`src/rtl/golden_nonce_queue.sv`:
```
// golden_nonce_queue: captures golden nonces from the hasher cores, queues them in a
// small FIFO through a round-robin arbiter, and hands them one word at a time to
// serial_transmit. A load_flag toggle flushes queued and pending nonces.
// Optional build macro GOLDEN_NONCE_DEDUP_EN: drop a selected nonce that equals the
// most recently written one.
module golden_nonce_queue #(
  parameter int unsigned NUM_HASHERS = 6,
  parameter int unsigned DEPTH       = 8,
  parameter int unsigned DEPTH_LOG2  = 3
) (
  input  logic                      clk,
  input  logic                      reset_n,
  input  logic [NUM_HASHERS-1:0]    nonce_valid,
  input  logic [32*NUM_HASHERS-1:0] nonce_in,
  input  logic                      load_flag,
  input  logic                      tx_busy,
  output logic                      tx_send,
  output logic [31:0]               tx_word,
  output logic [DEPTH_LOG2:0]       fifo_count,
  output logic                      overflow
);

  localparam int unsigned PtrW = (NUM_HASHERS > 1) ? $clog2(NUM_HASHERS) : 1;
  localparam logic [PtrW:0] NumH = (PtrW+1)'(NUM_HASHERS);
  localparam logic [PtrW-1:0] LastIdx = PtrW'(NUM_HASHERS - 1);
  localparam logic [DEPTH_LOG2:0] DepthCnt = (DEPTH_LOG2+1)'(DEPTH);

  typedef enum logic [1:0] {StIdle, StWaitBusy, StWaitIdle} state_e;

  logic                   r_load_flag_d;
  logic                   w_flush;
  logic [NUM_HASHERS-1:0] r_pending;
  logic [31:0]            r_hold [NUM_HASHERS];
  logic                   r_overflow;
  logic [PtrW-1:0]        r_arb_ptr;
  logic [PtrW-1:0]        w_sel;
  logic [PtrW:0]          w_sum;
  logic                   w_sel_found;
  logic                   w_take;
  logic                   w_push;
  logic [NUM_HASHERS-1:0] w_drain;
  logic [31:0]            w_sel_word;
  logic [31:0]            r_mem [DEPTH];
  logic [DEPTH_LOG2-1:0]  r_wptr;
  logic [DEPTH_LOG2-1:0]  r_rptr;
  logic [DEPTH_LOG2:0]    r_count;
  logic                   w_pop;
  state_e                 r_state;
  state_e                 w_state_d;
  logic [1:0]             r_guard;
  logic [1:0]             w_guard_d;
  logic                   r_tx_send;
  logic [31:0]            r_tx_word;

  assign w_flush    = load_flag ^ r_load_flag_d;
  assign w_sel_word = r_hold[w_sel];
  // Arbiter judges fullness on the pre-pop count; a flush cycle writes nothing.
  assign w_take     = w_sel_found && (r_count < DepthCnt) && !w_flush;
  assign w_pop      = (r_state == StIdle) && (r_count != '0) && !tx_busy;

  assign tx_send    = r_tx_send;
  assign tx_word    = r_tx_word;
  assign fifo_count = r_count;
  assign overflow   = r_overflow;

  // Delayed copy of load_flag for toggle detection.
  always_ff @(posedge clk or negedge reset_n) begin
    if (!reset_n) r_load_flag_d <= 1'b0;
    else          r_load_flag_d <= load_flag;
  end

  // Round-robin search: first pending index at or after the pointer, wrapping.
  always_comb begin
    w_sel_found = 1'b0;
    w_sel       = '0;
    w_sum       = '0;
    for (int unsigned k = 0; k < NUM_HASHERS; k++) begin
      w_sum = {1'b0, r_arb_ptr} + (PtrW+1)'(k);
      if (w_sum >= NumH) w_sum = w_sum - NumH;
      if (!w_sel_found && r_pending[w_sum[PtrW-1:0]]) begin
        w_sel_found = 1'b1;
        w_sel       = w_sum[PtrW-1:0];
      end
    end
  end

  // One-hot of the hasher whose pending nonce is consumed this cycle.
  always_comb begin
    w_drain = '0;
    if (w_take) w_drain[w_sel] = 1'b1;
  end

`ifdef GOLDEN_NONCE_DEDUP_EN
  logic [31:0] r_last;
  logic        r_last_vld;

  assign w_push = w_take && !(r_last_vld && (r_last == w_sel_word));

  // Remember the last nonce written so a repeat can be dropped.
  always_ff @(posedge clk or negedge reset_n) begin
    if (!reset_n) begin
      r_last     <= '0;
      r_last_vld <= 1'b0;
    end else if (w_flush) begin
      r_last_vld <= 1'b0;
    end else if (w_push) begin
      r_last     <= w_sel_word;
      r_last_vld <= 1'b1;
    end
  end
`else
  assign w_push = w_take;
`endif

  // Capture stage: hold register and pending bit per hasher, sticky overflow.
  always_ff @(posedge clk or negedge reset_n) begin
    if (!reset_n) begin
      r_pending  <= '0;
      r_overflow <= 1'b0;
      for (int i = 0; i < NUM_HASHERS; i++) r_hold[i] <= '0;
    end else if (w_flush) begin
      r_pending <= '0;
    end else begin
      for (int i = 0; i < NUM_HASHERS; i++) begin
        if (nonce_valid[i]) begin
          r_hold[i]    <= nonce_in[32*i +: 32];
          r_pending[i] <= 1'b1;
          // Overwriting a nonce that is not leaving this cycle loses it.
          if (r_pending[i] && !w_drain[i]) r_overflow <= 1'b1;
        end else if (w_drain[i]) begin
          r_pending[i] <= 1'b0;
        end
      end
    end
  end

  // Arbiter pointer moves past the served hasher, holds otherwise.
  always_ff @(posedge clk or negedge reset_n) begin
    if (!reset_n)    r_arb_ptr <= '0;
    else if (w_take) r_arb_ptr <= (w_sel == LastIdx) ? '0 : w_sel + PtrW'(1);
  end

  // FIFO storage; contents need no reset because count gates every read.
  always_ff @(posedge clk) begin
    if (w_push) r_mem[r_wptr] <= w_sel_word;
  end

  // FIFO pointers and occupancy.
  always_ff @(posedge clk or negedge reset_n) begin
    if (!reset_n) begin
      r_wptr  <= '0;
      r_rptr  <= '0;
      r_count <= '0;
    end else if (w_flush) begin
      r_wptr  <= '0;
      r_rptr  <= '0;
      r_count <= '0;
    end else begin
      if (w_push) r_wptr <= r_wptr + DEPTH_LOG2'(1);
      if (w_pop)  r_rptr <= r_rptr + DEPTH_LOG2'(1);
      if (w_push && !w_pop)      r_count <= r_count + (DEPTH_LOG2+1)'(1);
      else if (!w_push && w_pop) r_count <= r_count - (DEPTH_LOG2+1)'(1);
    end
  end

  // Output FSM next state; WAIT_BUSY gives up after four quiet cycles.
  always_comb begin
    w_state_d = r_state;
    w_guard_d = r_guard;
    unique case (r_state)
      StIdle: begin
        if (w_pop) begin
          w_state_d = StWaitBusy;
          w_guard_d = '0;
        end
      end
      StWaitBusy: begin
        if (tx_busy)               w_state_d = StWaitIdle;
        else if (r_guard == 2'd3)  w_state_d = StIdle;
        else                       w_guard_d = r_guard + 2'd1;
      end
      StWaitIdle: begin
        if (!tx_busy) w_state_d = StIdle;
      end
      default: w_state_d = StIdle;
    endcase
  end

  // Output FSM state, send strobe and held word; flush does not touch these.
  always_ff @(posedge clk or negedge reset_n) begin
    if (!reset_n) begin
      r_state   <= StIdle;
      r_guard   <= '0;
      r_tx_send <= 1'b0;
      r_tx_word <= '0;
    end else begin
      r_state   <= w_state_d;
      r_guard   <= w_guard_d;
      r_tx_send <= w_pop;
      if (w_pop) r_tx_word <= r_mem[r_rptr];
    end
  end

endmodule

```
`config.mk`:
```
export PLATFORM = asap7
export DESIGN_NAME = golden_nonce_queue
export DESIGN_NICKNAME = d
export VERILOG_FILES = /design/src/rtl/golden_nonce_queue.sv
export SDC_FILE = /design/constraint.sdc
export NUM_CORES = 1
export LEC_CHECK = 0
export ABC_AREA = 1
export BUFFER_PORTS_ARGS = -buffer_cell BUFx2_ASAP7_75t_R
export CAP_MARGIN = 40
export CORE_MARGIN = 1
export CORE_UTILIZATION = 60
export CORNER = WC
export CTS_CLUSTER_SIZE = 30
export DETAILED_ROUTE_END_ITERATION = 12
export MAX_ROUTING_LAYER = M5
export PLACE_DENSITY_LB_ADDON = 0.08
export SLEW_MARGIN = 5
export SYNTH_ARGS = -nofsm -noshare
export SYNTH_HDL_FRONTEND = slang
export SYNTH_SLANG_ARGS = --single-unit
```
`constraint.sdc`:
```
# times in ps, capacitances in fF
create_clock -name clk -period 880 [get_ports clk]
set_input_delay 88 -clock clk [delete_from_list [all_inputs] [get_ports clk]]
set_output_delay 88 -clock clk [all_outputs]
set_load 5 [all_outputs]
```
`asap7_excerpts/config.mk`:
```
# From asap7/config.mk (excerpt)
# A value set with ?= is a default, which the design's own settings replace.
export DONT_USE_CELLS          = *x1p*_ASAP7* *xp*_ASAP7*
export DONT_USE_CELLS          += SDF* ICG*
export MIN_ROUTING_LAYER       ?= M2
export MIN_CLK_ROUTING_LAYER   ?= M4
export MAX_ROUTING_LAYER       ?= M7
```
`asap7_excerpts/tech.lef`:
```
# From asap7/lef/asap7_tech_1x_201209.lef (excerpt)
LAYER M2
  TYPE ROUTING ;
  DIRECTION HORIZONTAL ;
  WIDTH 0.018 ;
  PITCH 0.045 0.036 ;
END M2
LAYER M3
  TYPE ROUTING ;
  DIRECTION VERTICAL ;
  PITCH 0.036 ;
  WIDTH 0.018 ;
END M3
LAYER M4
  TYPE ROUTING ;
  DIRECTION HORIZONTAL ;
  PITCH 0.048 ;
  WIDTH 0.024 ;
END M4
LAYER M5
  TYPE ROUTING ;
  DIRECTION VERTICAL ;
  PITCH 0.048 ;
  WIDTH 0.024 ;
END M5
LAYER M6
  TYPE ROUTING ;
  DIRECTION HORIZONTAL ;
  PITCH 0.064 ;
  WIDTH 0.032 ;
END M6
LAYER M7
  TYPE ROUTING ;
  DIRECTION VERTICAL ;
  PITCH 0.064 ;
  WIDTH 0.032 ;
  TYPE ROUTING ;
  DIRECTION VERTICAL ;
END M7
# From asap7/lef/asap7sc7p5t_28_R_1x_220121a.lef (excerpt)
SITE asap7sc7p5t
  CLASS CORE ;
  SIZE 0.054 BY 0.270 ;
END asap7sc7p5t
```
`asap7_excerpts/setRC.tcl`:
```
# From asap7/setRC.tcl (excerpt)
# kohm/um and fF/um, for estimates until the routed wires are extracted.
set_layer_rc -layer M2 -resistance 4.62311E-02 -capacitance 1.84542E-01
set_layer_rc -layer M3 -resistance 3.63251E-02 -capacitance 1.53955E-01
set_layer_rc -layer M4 -resistance 2.03083E-02 -capacitance 1.89434E-01
set_layer_rc -layer M5 -resistance 1.93005E-02 -capacitance 1.71593E-01
set_layer_rc -layer M6 -resistance 1.18619E-02 -capacitance 1.76146E-01
set_layer_rc -layer M7 -resistance 1.25311E-02 -capacitance 1.47030E-01
set_wire_rc -signal -resistance 3.23151E-02 -capacitance 1.73323E-01
set_wire_rc -clock -resistance 5.13971E-02 -capacitance 1.44549E-01
```
`asap7_excerpts/cells.lib`:
```
/* Parts of the Liberty data used for synthesis and timing (excerpt, values as in the source). It
   holds, for a selection of cell families, the type with the most total area after synthesis of run
   1. It also covers part of the worst setup path after layout of run 1. Some of that path's arcs
   have their delay table, in full. Units and nominal conditions, the same in each file, are given
   once. Other cells, attributes and tables are omitted. */
/* asap7/lib/NLDM/asap7sc7p5t_AO_RVT_SS_nldm_211120.lib.gz */
library (asap7sc7p5t_AO_RVT_SS_nldm_211120) {
  delay_model : table_lookup;
  capacitive_load_unit (1,ff);
  leakage_power_unit : "1pW";
  time_unit : "1ps";
  voltage_unit : "1V";
  nom_temperature : 100;
  nom_voltage : 0.63;
  operating_conditions (PVT_0P63V_100C) {
    process : 1;
    temperature : 100;
    voltage : 0.63;
  }
  cell (AOI21x1_ASAP7_75t_R) {
    area : 0.11664;
    leakage_power () {
      value : 1808.77;
    }
    pin (Y) {
      direction : output;
      function : "(!A1 * !B) + (!A2 * !B)";
    }
    pin (A1) {
      direction : input;
      capacitance : 1.02945;
      rise_capacitance : 1.02081;
      fall_capacitance : 1.02945;
    }
    pin (A2) {
      direction : input;
      capacitance : 0.885352;
      rise_capacitance : 0.885352;
      fall_capacitance : 0.883103;
    }
    pin (B) {
      direction : input;
      capacitance : 1.06635;
      rise_capacitance : 1.06635;
      fall_capacitance : 1.06424;
    }
  }
}
/* asap7/lib/NLDM/asap7sc7p5t_INVBUF_RVT_SS_nldm_220122.lib.gz */
library (asap7sc7p5t_INVBUF_RVT_SS_nldm_211120) {
  lu_table_template (delay_template_7x7_x1) {
    variable_1 : input_net_transition;
    variable_2 : total_output_net_capacitance;
  }
  cell (BUFx5_ASAP7_75t_R) {
    area : 0.11664;
    pin (Y) {
      direction : output;
      function : "A";
      timing () {
        related_pin : "A";
        timing_sense : positive_unate;
        timing_type : combinational;
        cell_rise (delay_template_7x7_x1) {
          index_1 ("5, 10, 20, 40, 80, 160, 320");
          index_2 ("2.88, 5.76, 11.52, 23.04, 46.08, 92.16, 184.32");
          values ( \
            "28.4303, 33.251, 41.5896, 56.9853, 86.9638, 146.512, 265.344", \
            "30.1828, 34.9991, 43.3226, 58.7271, 88.7125, 148.28, 267.096", \
            "34.0403, 38.8452, 46.9671, 62.3633, 92.3516, 151.897, 270.726", \
            "41.3653, 46.1307, 54.3729, 69.5564, 99.6593, 159.125, 277.988", \
            "53.5547, 58.4828, 66.8508, 82.1981, 112.096, 171.504, 290.348", \
            "70.3586, 75.7065, 84.4135, 99.8449, 129.812, 189.369, 308.003", \
            "92.9818, 99.1185, 108.501, 124.484, 154.519, 213.86, 332.492" \
          );
        }
      }
    }
    pin (A) {
      direction : input;
      capacitance : 0.587514;
      rise_capacitance : 0.58747;
      fall_capacitance : 0.587514;
    }
  }
}
/* asap7/lib/NLDM/asap7sc7p5t_OA_RVT_SS_nldm_211120.lib.gz */
library (asap7sc7p5t_OA_RVT_SS_nldm_211120) {
  lu_table_template (delay_template_7x7_x1) {
    variable_1 : input_net_transition;
    variable_2 : total_output_net_capacitance;
  }
  cell (OA21x2_ASAP7_75t_R) {
    area : 0.10206;
    leakage_power () {
      value : 2495.68;
    }
    pin (Y) {
      direction : output;
      function : "(A1 * B) + (A2 * B)";
    }
    pin (A1) {
      direction : input;
      capacitance : 0.513005;
      rise_capacitance : 0.508331;
      fall_capacitance : 0.513005;
    }
    pin (A2) {
      direction : input;
      capacitance : 0.542924;
      rise_capacitance : 0.542924;
      fall_capacitance : 0.542145;
    }
    pin (B) {
      direction : input;
      capacitance : 0.531608;
      rise_capacitance : 0.531608;
      fall_capacitance : 0.525547;
    }
  }
  cell (OAI21x1_ASAP7_75t_R) {
    area : 0.11664;
    pin (Y) {
      direction : output;
      function : "(!A1 * !A2) + (!B)";
      timing () {
        related_pin : "A2";
        timing_sense : negative_unate;
        timing_type : combinational;
        cell_rise (delay_template_7x7_x1) {
          index_1 ("5, 10, 20, 40, 80, 160, 320");
          index_2 ("0.72, 1.44, 2.88, 5.76, 11.52, 23.04, 46.08");
          values ( \
            "15.0176, 19.6374, 28.8024, 47.0691, 83.5024, 156.346, 302.021", \
            "16.3733, 20.9956, 30.1969, 48.4706, 84.9119, 157.78, 303.42", \
            "18.913, 23.5581, 32.7193, 51.0865, 87.5827, 160.341, 305.983", \
            "23.016, 28.2691, 37.8724, 56.1437, 92.663, 165.4, 311.097", \
            "28.5238, 35.1494, 46.5346, 66.335, 102.907, 175.657, 321.127", \
            "35.9965, 44.2445, 58.6975, 82.664, 122.738, 195.824, 341.827", \
            "45.8572, 56.72, 75.1071, 105.351, 154.094, 237.068, 381.341" \
          );
        }
      }
    }
    pin (A1) {
      direction : input;
      capacitance : 1.02824;
      rise_capacitance : 1.02824;
      fall_capacitance : 1.01848;
    }
    pin (A2) {
      direction : input;
      capacitance : 0.874367;
      rise_capacitance : 0.874367;
      fall_capacitance : 0.872499;
    }
    pin (B) {
      direction : input;
      capacitance : 1.16756;
      rise_capacitance : 1.16664;
      fall_capacitance : 1.16756;
    }
  }
}
/* asap7/lib/NLDM/asap7sc7p5t_SEQ_RVT_SS_nldm_220123.lib */
library (asap7sc7p5t_SEQ_RVT_SS_nldm_220123) {
  cell (DFFASRHQNx1_ASAP7_75t_R) {
    area : 0.37908;
    leakage_power () {
      value : 4004.39;
    }
    pin (QN) {
      direction : output;
      function : "IQN";
    }
    pin (CLK) {
      direction : input;
      capacitance : 0.433982;
      rise_capacitance : 0.433982;
      fall_capacitance : 0.433396;
    }
    pin (D) {
      direction : input;
      capacitance : 0.527811;
      rise_capacitance : 0.527811;
      fall_capacitance : 0.521693;
    }
    pin (RESETN) {
      direction : input;
      capacitance : 0.704025;
      rise_capacitance : 0.704025;
      fall_capacitance : 0.701066;
    }
    pin (SETN) {
      direction : input;
      capacitance : 1.02641;
      rise_capacitance : 1.02641;
      fall_capacitance : 1.0259;
    }
    ff (IQN,IQNN) {
      clear : "!SETN";
      clocked_on : "CLK";
      next_state : "!D";
      preset : "!RESETN";
    }
  }
}
/* asap7/lib/NLDM/asap7sc7p5t_SIMPLE_RVT_SS_nldm_211120.lib.gz */
library (asap7sc7p5t_SIMPLE_RVT_SS_nldm_211120) {
  cell (NOR2x1_ASAP7_75t_R) {
    area : 0.08748;
    leakage_power () {
      value : 1352.53;
    }
    pin (Y) {
      direction : output;
      function : "(!A * !B)";
    }
    pin (A) {
      direction : input;
      capacitance : 0.940205;
      rise_capacitance : 0.913092;
      fall_capacitance : 0.940205;
    }
    pin (B) {
      direction : input;
      capacitance : 0.955654;
      rise_capacitance : 0.955654;
      fall_capacitance : 0.953931;
    }
  }
}
```
-- After elaboration in Yosys (flattened, before gate mapping)
Memories as Yosys holds them, arrays and structs flattened. A register that Yosys moved wholly into a read port is not among the register bits.
Index checks and enable logic that the tools add are counted.
- add/subtract/negate cells: 17
- bitwise logic cells: 3
- order comparisons: 16
- multiplexer cells: 82
- equal/unequal tests: 9
- reductions and logical operators: 54
- operators with widths (cell ; count):
    $bmux W32 S3 ; 1
    $mux W32 ; 2
    $mux W3 ; 17
    $mux W1 ; 41
    $lt A3 B4 Y1 const B ; 7
    $reduce_bool A3 Y1 ; 7
    $ge A4 B3 Y1 const B ; 5
    $bmux W1 S3 ; 6
    $logic_and A1 B1 Y1 ; 18
    $sub A3 B3 Y3 const B ; 6
    $logic_not A1 Y1 ; 16
    $mux W2 ; 7
    $mux W4 ; 3
    $mux W6 ; 2
    $reduce_and A2 Y1 ; 6
    $add A3 B1 Y3 const B ; 3
    $add A3 B2 Y4 const B ; 2
    $add A3 B3 Y4 const B ; 2
    $ne A2 B2 Y1 const B ; 4
    $pmux W2 S3 ; 1
    $reduce_bool A2 Y1 ; 3
    $add A3 B1 Y4 const B ; 1
    $add A4 B1 Y4 const B ; 1
    $eq A2 B2 Y1 const B ; 2
    other kinds (18) ; 18
- flip-flop bits (word level): 218
- output and inout port bits: 38
- bits in writable memories: 256
- memories kept: 1
- input port bits: 202
- logic and storage cells: 203
- memory list (memory ; words ; width ; rd ports ; clocked after Yosys merged registers in ; wr ports ; line ; source):
    r_mem ; 8 ; 32 ; 1 ; 1 ; 1 ; 43 ; logic [31:0] r_mem [DEPTH];

-- Depth between registers and ports, before layout
Gate-level depths: netlist of run 1.
- depth after elaboration: 41
- mapped depth: 20
- mapped depth without buffers: 17

-- Least setup slack after synthesis of run 1
No wires, ideal clock.
- path kind: register to register
- from: register r_arb_ptr[0]
- to: register r_count[3] (netlist: fifo_count[3])
- path buffers: 1
- period minus slack after synthesis: 746.5 ps
- setup slack: 133.5 ps
- cell stages (with the launch flop): 16
- data arrival time: 710.7 ps
- required time: 844.2 ps
- path through: DFFASRHQNx1 -> BUFx6f -> NAND3x1 -> OAI21x1 -> AND2x2 -> INVx2 -> OAI21x1 -> INVx2 -> NAND3x2 -> OAI21x1 -> NOR2x1 -> FAx1 -> INVx1 -> FAx1 -> XOR2x2 -> AO22x1
- word-level cells in the longest chain between the ends: 25
- ends and longest elaborated chain (item ; line ; source):
    start, declared ; 35 ; logic [PtrW-1:0] r_arb_ptr;
    start signal, assigned ; 140 ; else if (w_take) r_arb_ptr <= (w_sel == LastIdx) ? '0 : w_sel + PtrW'(1);
    branches (longest 19 deep; another with $add A3 B1 Y4) ; -- ;
    $mux W1 * ; 80 ; if (!w_sel_found && r_pending[w_sum[PtrW-1:0]]) begin
    $logic_and A1 B1 Y1 * (2 in series) ; 58 ; assign w_take = w_sel_found && (r_count < DepthCnt) && !w_flush;
    $logic_and A1 B1 Y1 / $logic_not A1 Y1 (equally long branches) ; 161, 162 ;
    $mux W4 / $logic_and A1 B1 Y1 (equally long branches) ; 161, 162 ;
    $mux W4 / $reduce_bool A3 Y1 (equally long branches) ; -- ;
    end signal, assigned ; 161 ; if (w_push && !w_pop) r_count <= r_count + (DEPTH_LOG2+1)'(1);
    end signal, assigned ; 162 ; else if (!w_push && w_pop) r_count <= r_count - (DEPTH_LOG2+1)'(1);
    end, declared ; 46 ; logic [DEPTH_LOG2:0] r_count;
Every way passes the cells marked *. The select of a mux whose other input is x is not followed.
A chain may end at the register's enable or synchronous reset.

-- Worst setup path after layout of run 1
- from: register r_arb_ptr[2]
- to: memory r_mem[6][30]
- word-level cells in the longest chain between the ends: 24
- ends and longest elaborated chain (item ; line):
    branches (longest 24 deep; another with $add A3 B1 Y4) ; --
    end, declared ; 43
Parallel ways; which one is timed is not known. The select of a mux whose other input is x is not followed.

-- Cells and area after synthesis of run 1, for the excerpt's cell types
- cells by type (cell type ; count ; area (µm²)):
    DFFASRHQNx1 ; 250 ; 94.770
    AOI21x1 ; 276 ; 32.193
    OA21x2 ; 204 ; 20.820
    NOR2x1 ; 223 ; 19.508
    OAI21x1 ; 154 ; 17.963
    types not in the excerpt (33) ; 1460 ; 179.188
    all cells ; 2567 ; 364.442

-- Slew, load and delay along the final worst setup path of run 1
With extracted wires. A load is pins plus wire; the timer also models wire resistance, so a delay can differ from the table's value at that load.
- path kind: register to register
- clock arrival at the launching flip-flop: 145.4 ps
- arc by arc (cell type ; arc ; edges ; input wire delay (ps) ; input slew (ps) ; fanout ; output load (fF) ; cell delay (ps) ; output arrival (ps)):
    DFFASRHQNx1 ; CLK -> QN ; rise -> rise ; 0.0 ; 26.1 ; 4 ; 4.59 ; 117.9 ; 263.3
    BUFx2 ; A -> Y ; rise -> rise ; 0.2 ; 88.2 ; 4 ; 5.22 ; 61.7 ; 325.2
    NOR2x2 ; A -> Y ; rise -> fall ; 0.3 ; 45.4 ; 2 ; 2.29 ; 27.5 ; 353.0
    AOI21x1 ; A2 -> Y ; fall -> rise ; 0.1 ; 26.3 ; 4 ; 4.93 ; 47.1 ; 400.2
    NAND2x2 ; B -> Y ; rise -> fall ; 0.4 ; 85.8 ; 3 ; 2.27 ; 27.3 ; 427.9
    AND2x2 ; B -> Y ; fall -> fall ; 0.2 ; 31.7 ; 1 ; 1.05 ; 36.6 ; 464.7
    OAI21x1 ; A1 -> Y ; fall -> rise ; 0.1 ; 13.7 ; 3 ; 3.63 ; 36.2 ; 501.0
    INVx2 ; A -> Y ; rise -> fall ; 0.3 ; 64.2 ; 3 ; 5.81 ; 38.6 ; 539.9
    NAND3x2 ; B -> Y ; fall -> rise ; 0.3 ; 43.4 ; 3 ; 4.28 ; 41.0 ; 581.2
    INVx3 ; A -> Y ; rise -> fall ; 0.3 ; 56.6 ; 1 ; 2.08 ; 19.3 ; 600.8
    NOR2x2 ; B -> Y ; fall -> rise ; 0.2 ; 20.5 ; 3 ; 4.70 ; 27.4 ; 628.4
    INVx3 ; A -> Y ; rise -> fall ; 0.3 ; 42.8 ; 2 ; 2.97 ; 20.2 ; 648.9
    NAND2x2 ; B -> Y ; fall -> rise ; 0.2 ; 20.7 ; 3 ; 3.77 ; 25.6 ; 674.6
    BUFx5 ; A -> Y ; rise -> rise ; 0.4 ; 42.3 ; 21 ; 30.02 ; 75.2 ; 750.2
    NOR2x1 ; B -> Y ; rise -> fall ; 9.9 ; 105.4 ; 1 ; 1.19 ; 36.5 ; 796.6
    OAI21x1 ; A2 -> Y ; fall -> rise ; 0.2 ; 36.5 ; 1 ; 1.43 ; 27.3 ; 824.1
    OAI21x1 ; B -> Y ; rise -> fall ; 0.1 ; 36.7 ; 1 ; 1.31 ; 23.8 ; 848.0
    OAI21x1 ; A2 -> Y ; fall -> rise ; 0.1 ; 36.6 ; 8 ; 10.15 ; 81.2 ; 929.4
    AOI21x1 ; A2 -> Y ; rise -> fall ; 3.2 ; 161.4 ; 1 ; 0.68 ; 31.8 ; 964.4
- data arrival time: 964.5 ps
- required time: 998.8 ps
- setup slack: 34.3 ps

==> results.yml, run 1 <==
timing:
  fmax_ghz: 1.18
  tightest_slew_ps: 282
  finalCriticalPeriod_ps: 846
  final.setup_skew_ps: 19.4
  slew_headroom_pct: 11.9
  setup-tns-final_ps: 0
  slew_violations: 0
  min_period_over_period_pct: 96.1
  finalHoldViolations: 0
  rsz0062_at_grt: "no"
  setup_viol: 0
clock_tree:
  cts_buffers: 28
  insertion_delay_ps: 146
  clkTransAtPathRegs_ps: 26
  root_buffer: "BUFx8"
  htreeDepth: 1
  cts_tree: "done"
  cts.sink_count: 506
  cts.path.max_buffers: 3
critical_path:
  cp_common_cell: "OAI21x1"
  cp-start-kind: "flop"
  worst_ep_arrival_time_ps: 964
  endpoint_kind: "flop"
  critical_path_peak_fanout: 21
  crit_type: "reg -> reg"
  worst_path_max_delay_cell: "DFFASRHQNx1"
  r2r_slack_ps: 34
  path_cells: "BUFx2 > NOR2x2 > AOI21x1 > NAND2x2 > AND2x2 > OAI21x1 > INVx2 > NAND3x2 > INVx3 > NOR2x2 > INVx3 > NAND2x2 > BUFx5 > NOR2x1 > OAI21x1 > OAI21x1 > OAI21x1 > AOI21x1"
  cp.required_ps: 999
  path_delay_family: "compound AO/OA/AOI/OAI gates"
  path_buf_inv: 5
  cpPeakStageDelay_ps: 118
floorplanning:
  die-area_um2: 710
  die_w_um: 26.6
  io_pins: 240
  core_um2: 597
  start_util_pct: 61.0
  die_h_um: 26.6
  core.rowCount: 90
global_routing:
  grt_overflow_total: 0
  grt_pass1_vias: 24500
  track_usage_pct: 19.6
  grt_start_max_net_pins: 92
  grt_pass1_wl_um: 13600
route:
  viasPerCell: 7.60
  ant_nets: 0
  drc: 0
  firstDrtPassIters: 4
  drt-initial-drc-count: 591
  wl_um: 9110
  wl_per_cell_um: 2.58
  via_count: 26800
logic_synthesis:
  synth_area_leaders: "DFFASRHQNx1, DFFHQNx1, AOI21x1"
  yosysTopAreaCellShare_pct: 26.0
  yosysTopAreaCell: "DFFASRHQNx1"
  syn_inst: 2567
  syn_area_per_cell_um2: 0.142
  yosys_warnings: 1
  netlist_area_um2: 364
  yosysMostFrequentCell: "AOI21x1"
  ys_types: 38
  synth_ff_type: "DFFHQNx1"
  seq_area_frac_synth_pct: 46.5
  async_reset_ff_share_pct: 49.4
  ys_ff_latch: 506
  ys_top_cells_by_count: "AOI21x1, DFFHQNx1, DFFASRHQNx1"
placed_design:
  hpwlAfterDp_um: 5740
  gp_congestion: 0.651
  port-buffer-count: 239
final_layout:
  multiInputGateArea_um2: 172
  area_growth_pct: 17.5
  diodes: 0
  final_nets: 3529
  register_area_um2: 169
  drive_gt1_share_pct: 37.0
  fillCellCount: 2803
power_and_ir_drop:
  power.density_mw_per_mm2: 7190
  p_leak_nw: 4680
  peakVddDrop_v: 0.00343
  total_power_mw: 3.08
min_path:
  worstHoldPathType: "in -> reg"
run:
  drv_cap: 0
outcome:
  status: "finished clean"
[layout make-up]
class / instances / area share [%]
Timing Repair Buffer: 659 / 11.7
Clock inverter: 7 / 0.119
Inverter: 171 / 1.84
Clock buffer: 44 / 2.71
Tie cell: 250 / 2.55
Sequential cell: 506 / 39.6
Tap cell: 180 / 1.23
Multi-Input combinational cell: 1709 / 40.3
[cell usage in the layout (no fill, tap or decap), drive strengths merged, types with 32 or more instances in the layout]
master | netlist | final
INV | 171 | 178
AND2 | 222 | 222
BUF | 180 | 703
AOI21 | 276 | 276
OR3 | 47 | 47
OA211 | 58 | 58
NOR2 | 237 | 237
OAI22 | 32 | 32
OAI21 | 154 | 154
TIEHI | 1 | 250
DFFASRHQN | 250 | 250
OA21 | 204 | 204
NAND2 | 204 | 204
AO21 | 228 | 228
DFFHQN | 256 | 256
[worst reg2reg max path, stage delays in order, from the launching register on]
cell,delay [ps]
DFFASRHQNx1,118
BUFx2,62
NOR2x2,28
AOI21x1,47
NAND2x2,28
AND2x2,37
OAI21x1,36
INVx2,39
NAND3x2,41
INVx3,20
NOR2x2,28
INVx3,20
NAND2x2,26
BUFx5,76
NOR2x1,46
OAI21x1,27
OAI21x1,24
OAI21x1,81
AOI21x1,35
[routing by layer]
metal	routed length, um	vias up	part of all wire (%)	GRT usage [%]
M1	-	9764	-	-
M2	3220	14800	35	36.7
M3	4640	2024	51	32.2
M4	1030	195	11	2.24
M5	225	0	2.5	2.21
M6	0	0	0	-
M7	0	-	0	-
[repair_timing]
item / CTS / global route
hold buffers: 315 / 35
hold endpoints to repair: 253 / 35
setup buffers: 0 / 1
endpoints found under the setup margin: 0 / 1
[cell families (layout without fill, tap and decap cells)]
| family | Yosys count | count (layout) | share of synthesized area (%) |
|---|---|---|---|
| buffers and inverters | 351 | 881 | 6.21 |
| adder cells (fa/ha/maj) | 2 | 2 | 0.112 |
| XOR/XNOR | 3 | 3 | 0.140 |
| other | 1 | 250 | 0.0120 |
| flip-flops | 506 | 506 | 46.5 |
| AO/OA/AOI/OAI | 960 | 960 | 28.4 |
| AND/OR/NAND/NOR | 744 | 744 | 18.6 |
[worst paths after layout]
path | start | endpoint | cells after the start
setup / recovery | r_arb_ptr[2] | r_mem[6][30] | 18
hold / removal | nonce_in[22] | r_hold[182] | 3
setup reg to reg | r_arb_ptr[2] | r_mem[6][30] | 18
hold reg to reg | tx_word[19] | tx_word[19] | 1
max in group asynchronous | reset_n | r_hold[189] | 3
min in group asynchronous | reset_n | tx_word[23] | 3
[state kept, by name, indices dropped and copies added (netlist names)]
signal	flops
r_guard	2
tx_send	1
r_mem	256
overflow	1
r_arb_ptr	3
r_hold	192
r_rptr	3
r_wptr	3
fifo_count	4
tx_word	32
r_state	2
r_pending	6
r_load_flag_d	1
[power breakdown]
part           total [mW]  switching, mW  internal, mW
Sequential          0.856         0.0965         0.758
Clock               0.406          0.186         0.220
Combinational        1.82           1.22         0.599
[per-stage QoR]
step | setup slack, ps | utilization (%) | hold slack, ps | cells | cell area, um2
final | 34.3 | 71.7 | 4.87 | 3526 | 428
after global routing | 1.86 | 71.7 | -0.617 | 3526 | 428
after CTS | 41.3 | 71.3 | 0.00558 | 3490 | 425
after detailed placement | 61.3 | 65.4 | 82.9 | 3124 | 390
after global placement | 72.5 | 65.4 | 82.1 | 3124 | 390
after floorplan | 133 | - | 59.8 | 2816 | 375
Note: power is estimated with default switching activity, not from simulation.
==> run 2, diff against run 1 <==
clock period = 970 ps   (was 880 ps; I/O delays follow)
==> results.yml, run 2 (synthesized netlist as in run 1, its figures left out) <==
critical_path:
  worst_ep_arrival_time_ps: 1011
  endpoint_kind: "flop"
  cpPeakStageDelay_ps: 151
  reg2reg_from: "r_arb_ptr[2]"
  crit_type: "reg -> reg"
  cp.required_ps: 1092
  path_buf_inv: 4
  path_cells: "INVx2 > NAND2x1 > AOI21x1 > INVx1 > NAND3x2 > NOR2x1 > AO21x1 > NAND2x1 > NOR2x2 > INVx3 > NAND2x2 > NAND2x2 > BUFx6f > OAI21x1 > OAI21x1 > AOI21x1"
  crit_path_start: "r_arb_ptr[2]"
  worst_path_max_delay_cell: "DFFASRHQNx1"
  critical_path_peak_fanout: 18
  cp-start-kind: "flop"
  path_delay_family: "simple AND/OR/NAND/NOR gates"
timing:
  fmax_ghz: 1.12
  tightest_slew_ps: 271
  min_period_over_period_pct: 91.7
  finalHoldViolations: 0
  final.setup_skew_ps: 17.7
  slew_headroom_pct: 15.3
  rsz0062_at_grt: "no"
  setup_viol: 0
  setup-tns-final_ps: 0
  finalCriticalPeriod_ps: 889
  slew_violations: 0
global_routing:
  track_usage_pct: 18.7
  grt_pass1_vias: 23300
  grt_overflow_total: 0
  grt_start_max_net_pins: 75
  grt_pass1_wl_um: 13000
placed_design:
  hpwlAfterDp_um: 5500
  place_area_um2: 389
  port-buffer-count: 239
  gp_congestion: 0.641
final_layout:
  stdcell_area_um2: 417
  final_nets: 3375
  layout_commonest_cell: "BUFx2"
  register_area_um2: 169
  multiInputGateArea_um2: 172
  diodes: 0
  area_growth_pct: 14.3
  largest_reg_flops: 256
  final_cell_mix: "BUFx2, AOI21x1, DFFHQNx1"
  fillCellCount: 2949
  drive_gt1_share_pct: 34.0
  top_register: "r_mem"
min_path:
  worstHoldPathType: "in -> reg"
  hold_start: "nonce_in[72]"
route:
  drc: 0
  via_count: 25700
  ant_nets: 0
  wl_um: 8570
  firstDrtPassIters: 4
  drt-initial-drc-count: 618
  viasPerCell: 7.63
  wl_per_cell_um: 2.54
power_and_ir_drop:
  peakVddDrop_v: 0.00318
  p_leak_nw: 4510
  power.density_mw_per_mm2: 6680
  total_power_mw: 2.78
clock_tree:
  cts.path.max_buffers: 3
  cts_resized: 0
  root_buffer: "BUFx8"
  clkTransAtPathRegs_ps: 31
  cts_buffers: 28
  htreeDepth: 1
  insertion_delay_ps: 148
  cts.sink_count: 506
  cts_tree: "done"
floorplanning:
  start_util_pct: 61.0
  io_pins: 240
  die_w_um: 26.6
  core.rowCount: 90
  die-area_um2: 710
  die_h_um: 26.6
  core_um2: 597
outcome:
  status: "finished clean"
run:
  drv_cap: 0
==> run 2: final cells by class <==
class	instances	area share, %
Clock buffer	45	2.78
Multi-Input combinational cell	1709	41.4
Tie cell	250	2.62
Tap cell	180	1.26
Timing Repair Buffer	505	9.27
Clock inverter	7	0.133
Sequential cell	506	40.7
Inverter	171	1.89
==> run 2: tightest hold or removal path: cells and delay by family <==
kind                   cells  cell delay, ps
buffers and inverters      2              50
AO/OA/AOI/OAI              1              34
==> run 2: report_power, final <==
| group | internal (mW) | switching (mW) |
|---|---|---|
| logic | 0.539 | 1.10 |
| clock network | 0.198 | 0.167 |
| registers | 0.687 | 0.0866 |
==> run 2: repair_timing <==
item | CTS | global route
hold buffers | 196 | 13
endpoints found under the hold margin | 262 | 13
setup buffers | 0 | 0
==> run 2: path summary, 6_finish.rpt <==
check / endpoint / slack (ps) / depth (start not counted)
worst max register to register: r_mem[2][3] / 81 / 16
worst min-delay path: r_hold[104] / 5 / 3
max in group asynchronous: r_hold[178] / 700 / 4
worst min register to register: tx_word[11] / 82 / 1
min in group asynchronous: tx_word[24] / 22 / 3
worst max-delay path: r_mem[2][3] / 81 / 16
==> run 2: stage by stage <==
step | cells | hold WS, ps | utilization, % | setup WS (ps)
floorplan | 2816 | 68.8 | - | 223
global placement | 3112 | 82.4 | 65.2 | 119
detailed placement | 3112 | 83.0 | 65.2 | 109
CTS | 3360 | 0.721 | 69.6 | 91.6
global route | 3373 | 0.172 | 69.8 | 46.4
finish | 3373 | 5.43 | 69.8 | 80.9
==> run 2: metal layers <==
metal / wire (um) / global-route usage, %
M7: 0 / -
M6: 0 / -
M5: 196 / 2.12
M2: 3180 / 36.8
M4: 1050 / 2.43
M3: 4150 / 28.9
==> run 3, diff against run 2 <==
CORE_MARGIN = 1.2   (was 1)
==> results.yml, run 3 (synthesized netlist as in run 1, its figures left out) <==
outcome:
  status: "finished clean"
clock_tree:
  cts_tree: "done"
  htreeDepth: 1
  cts_buffers: 29
  insertion_delay_ps: 149
  cts.sink_count: 506
  root_buffer: "BUFx8"
  cts.path.max_buffers: 3
  cts_resized: 0
  cts_setup_buffers: 0
  holdBufCountCts: 201
  clkTransAtPathRegs_ps: 27
power_and_ir_drop:
  power.density_mw_per_mm2: 6650
  peakVddDrop_v: 0.00512
  p_leak_nw: 4520
  total_power_mw: 2.77
floorplanning:
  core.rowCount: 90
  io_pins: 240
  start_util_pct: 61.0
  die_h_um: 27.0
  core_um2: 597
  die_w_um: 27.0
  die-area_um2: 731
placed_design:
  place_ws_ps: 80.5
  port-buffer-count: 239
  place_area_um2: 389
  placed_cells: 3111
  gp_congestion: 0.656
  hpwlAfterDp_um: 5690
critical_path:
  worst_path_max_delay_cell: "DFFASRHQNx1"
  path_delay_family: "simple AND/OR/NAND/NOR gates"
  cp-start-kind: "flop"
  cp_common_cell: "OAI21x1"
  path_cells: "BUFx2 > NAND2x1 > AOI21x1 > INVx1 > NAND3x2 > NOR2x1 > AO21x1 > NAND2x1 > NOR2x2 > NOR2x2 > BUFx5 > NOR2x1 > OAI21x1 > OAI21x1 > OAI21x1 > AOI21x1"
  endpoint_kind: "flop"
  worst_ep_arrival_time_ps: 1045
  cp.required_ps: 1093
  path_buf_inv: 3
  cpPeakStageDelay_ps: 174
  critical_path_peak_fanout: 57
  crit_type: "reg -> reg"
final_layout:
  drive_gt1_share_pct: 34.2
  area_growth_pct: 14.5
  stdcell_area_um2: 417
  finalNonFillerCells: 3383
  largest_reg_flops: 256
  layout_commonest_cell: "BUFx2"
  diodes: 0
  final_cell_mix: "BUFx2, AOI21x1, DFFHQNx1"
  fillCellCount: 2955
  final_core_util_pct: 69.9
  top_register: "r_mem"
  final_nets: 3384
timing:
  rsz0062_at_grt: "no"
  whs_ps: 5.88
  min_period_over_period_pct: 95.1
  slew_headroom_pct: 14.9
  finalCriticalPeriod_ps: 922
  fmax_ghz: 1.08
  slew_violations: 0
  setup_viol: 0
  finalHoldViolations: 0
  layout_setup_ws_ps: 47.7
  setup-tns-final_ps: 0
  tightest_slew_ps: 272
  final.setup_skew_ps: 18.1
global_routing:
  grt_pass1_vias: 23500
  track_usage_pct: 18.5
  grt_start_max_net_pins: 73
  grt_overflow_total: 0
  grt_pass1_wl_um: 13300
route:
  ant_nets: 0
  via_count: 26000
  wl_um: 8800
  drt-initial-drc-count: 547
  firstDrtPassIters: 4
  wl_per_cell_um: 2.60
  drc: 0
  viasPerCell: 7.68
min_path:
  worstHoldPathType: "in -> reg"
run:
  drv_cap: 0
## run 3: changes by cell type in the layout (fill, tap and decap cells not counted), moves of 2 or more
cell	change
BUFx2	+15
BUFx3	-5
BUFx6f	-3
INVx5	+3
BUFx12	-2
## run 3: layout make-up
class                   instances  area (um2)  share of cell area [%]
clock buffers                  42        11.1                    2.67
clock inverters                12        1.40                   0.335
inverters                     171        7.89                    1.89
multi-input cells            1709         172                    41.3
flip-flops and latches        506         169                    40.6
well taps                     180        5.25                    1.26
tie cells                     250        10.9                    2.62
repair buffers                513        38.9                    9.32
## run 3: worst paths after layout
| kind | startpoint | to | slack, ps | depth (start not counted) |
|---|---|---|---|---|
| max in group asynchronous | reset_n | r_hold[150] | 732 | 4 |
| min | nonce_in[100] | r_hold[68] | 6 | 3 |
| min in group asynchronous | reset_n | tx_word[20] | 15 | 3 |
| min reg2reg | tx_word[15] | tx_word[15] | 82 | 1 |
| max reg2reg | r_arb_ptr[1] | r_mem[3][23] | 48 | 16 |
| max | r_arb_ptr[1] | r_mem[3][23] | 48 | 16 |
## run 3: tightest hold or removal path, stage by stage
cell,delay [ps]
BUFx2,23
BUFx2,29
AO21x1,31
## run 3: power by group
part,switching (mW),total (mW),internal (mW)
Clock,0.174,0.370,0.196
Sequential,0.0912,0.780,0.687
Combinational,1.09,1.62,0.533
Total,1.35,2.77,1.42
## run 3: metal layers
metal  wire [um]  vias to the layer above  global-route usage (%)
M2          3180                    14400                    34.7
M7             0                        -                       -
M6             0                        0                       -
M3          4320                     1895                    29.3
M4          1060                      209                    2.99
M5           236                        0                    2.24
M1             -                     9477                       -
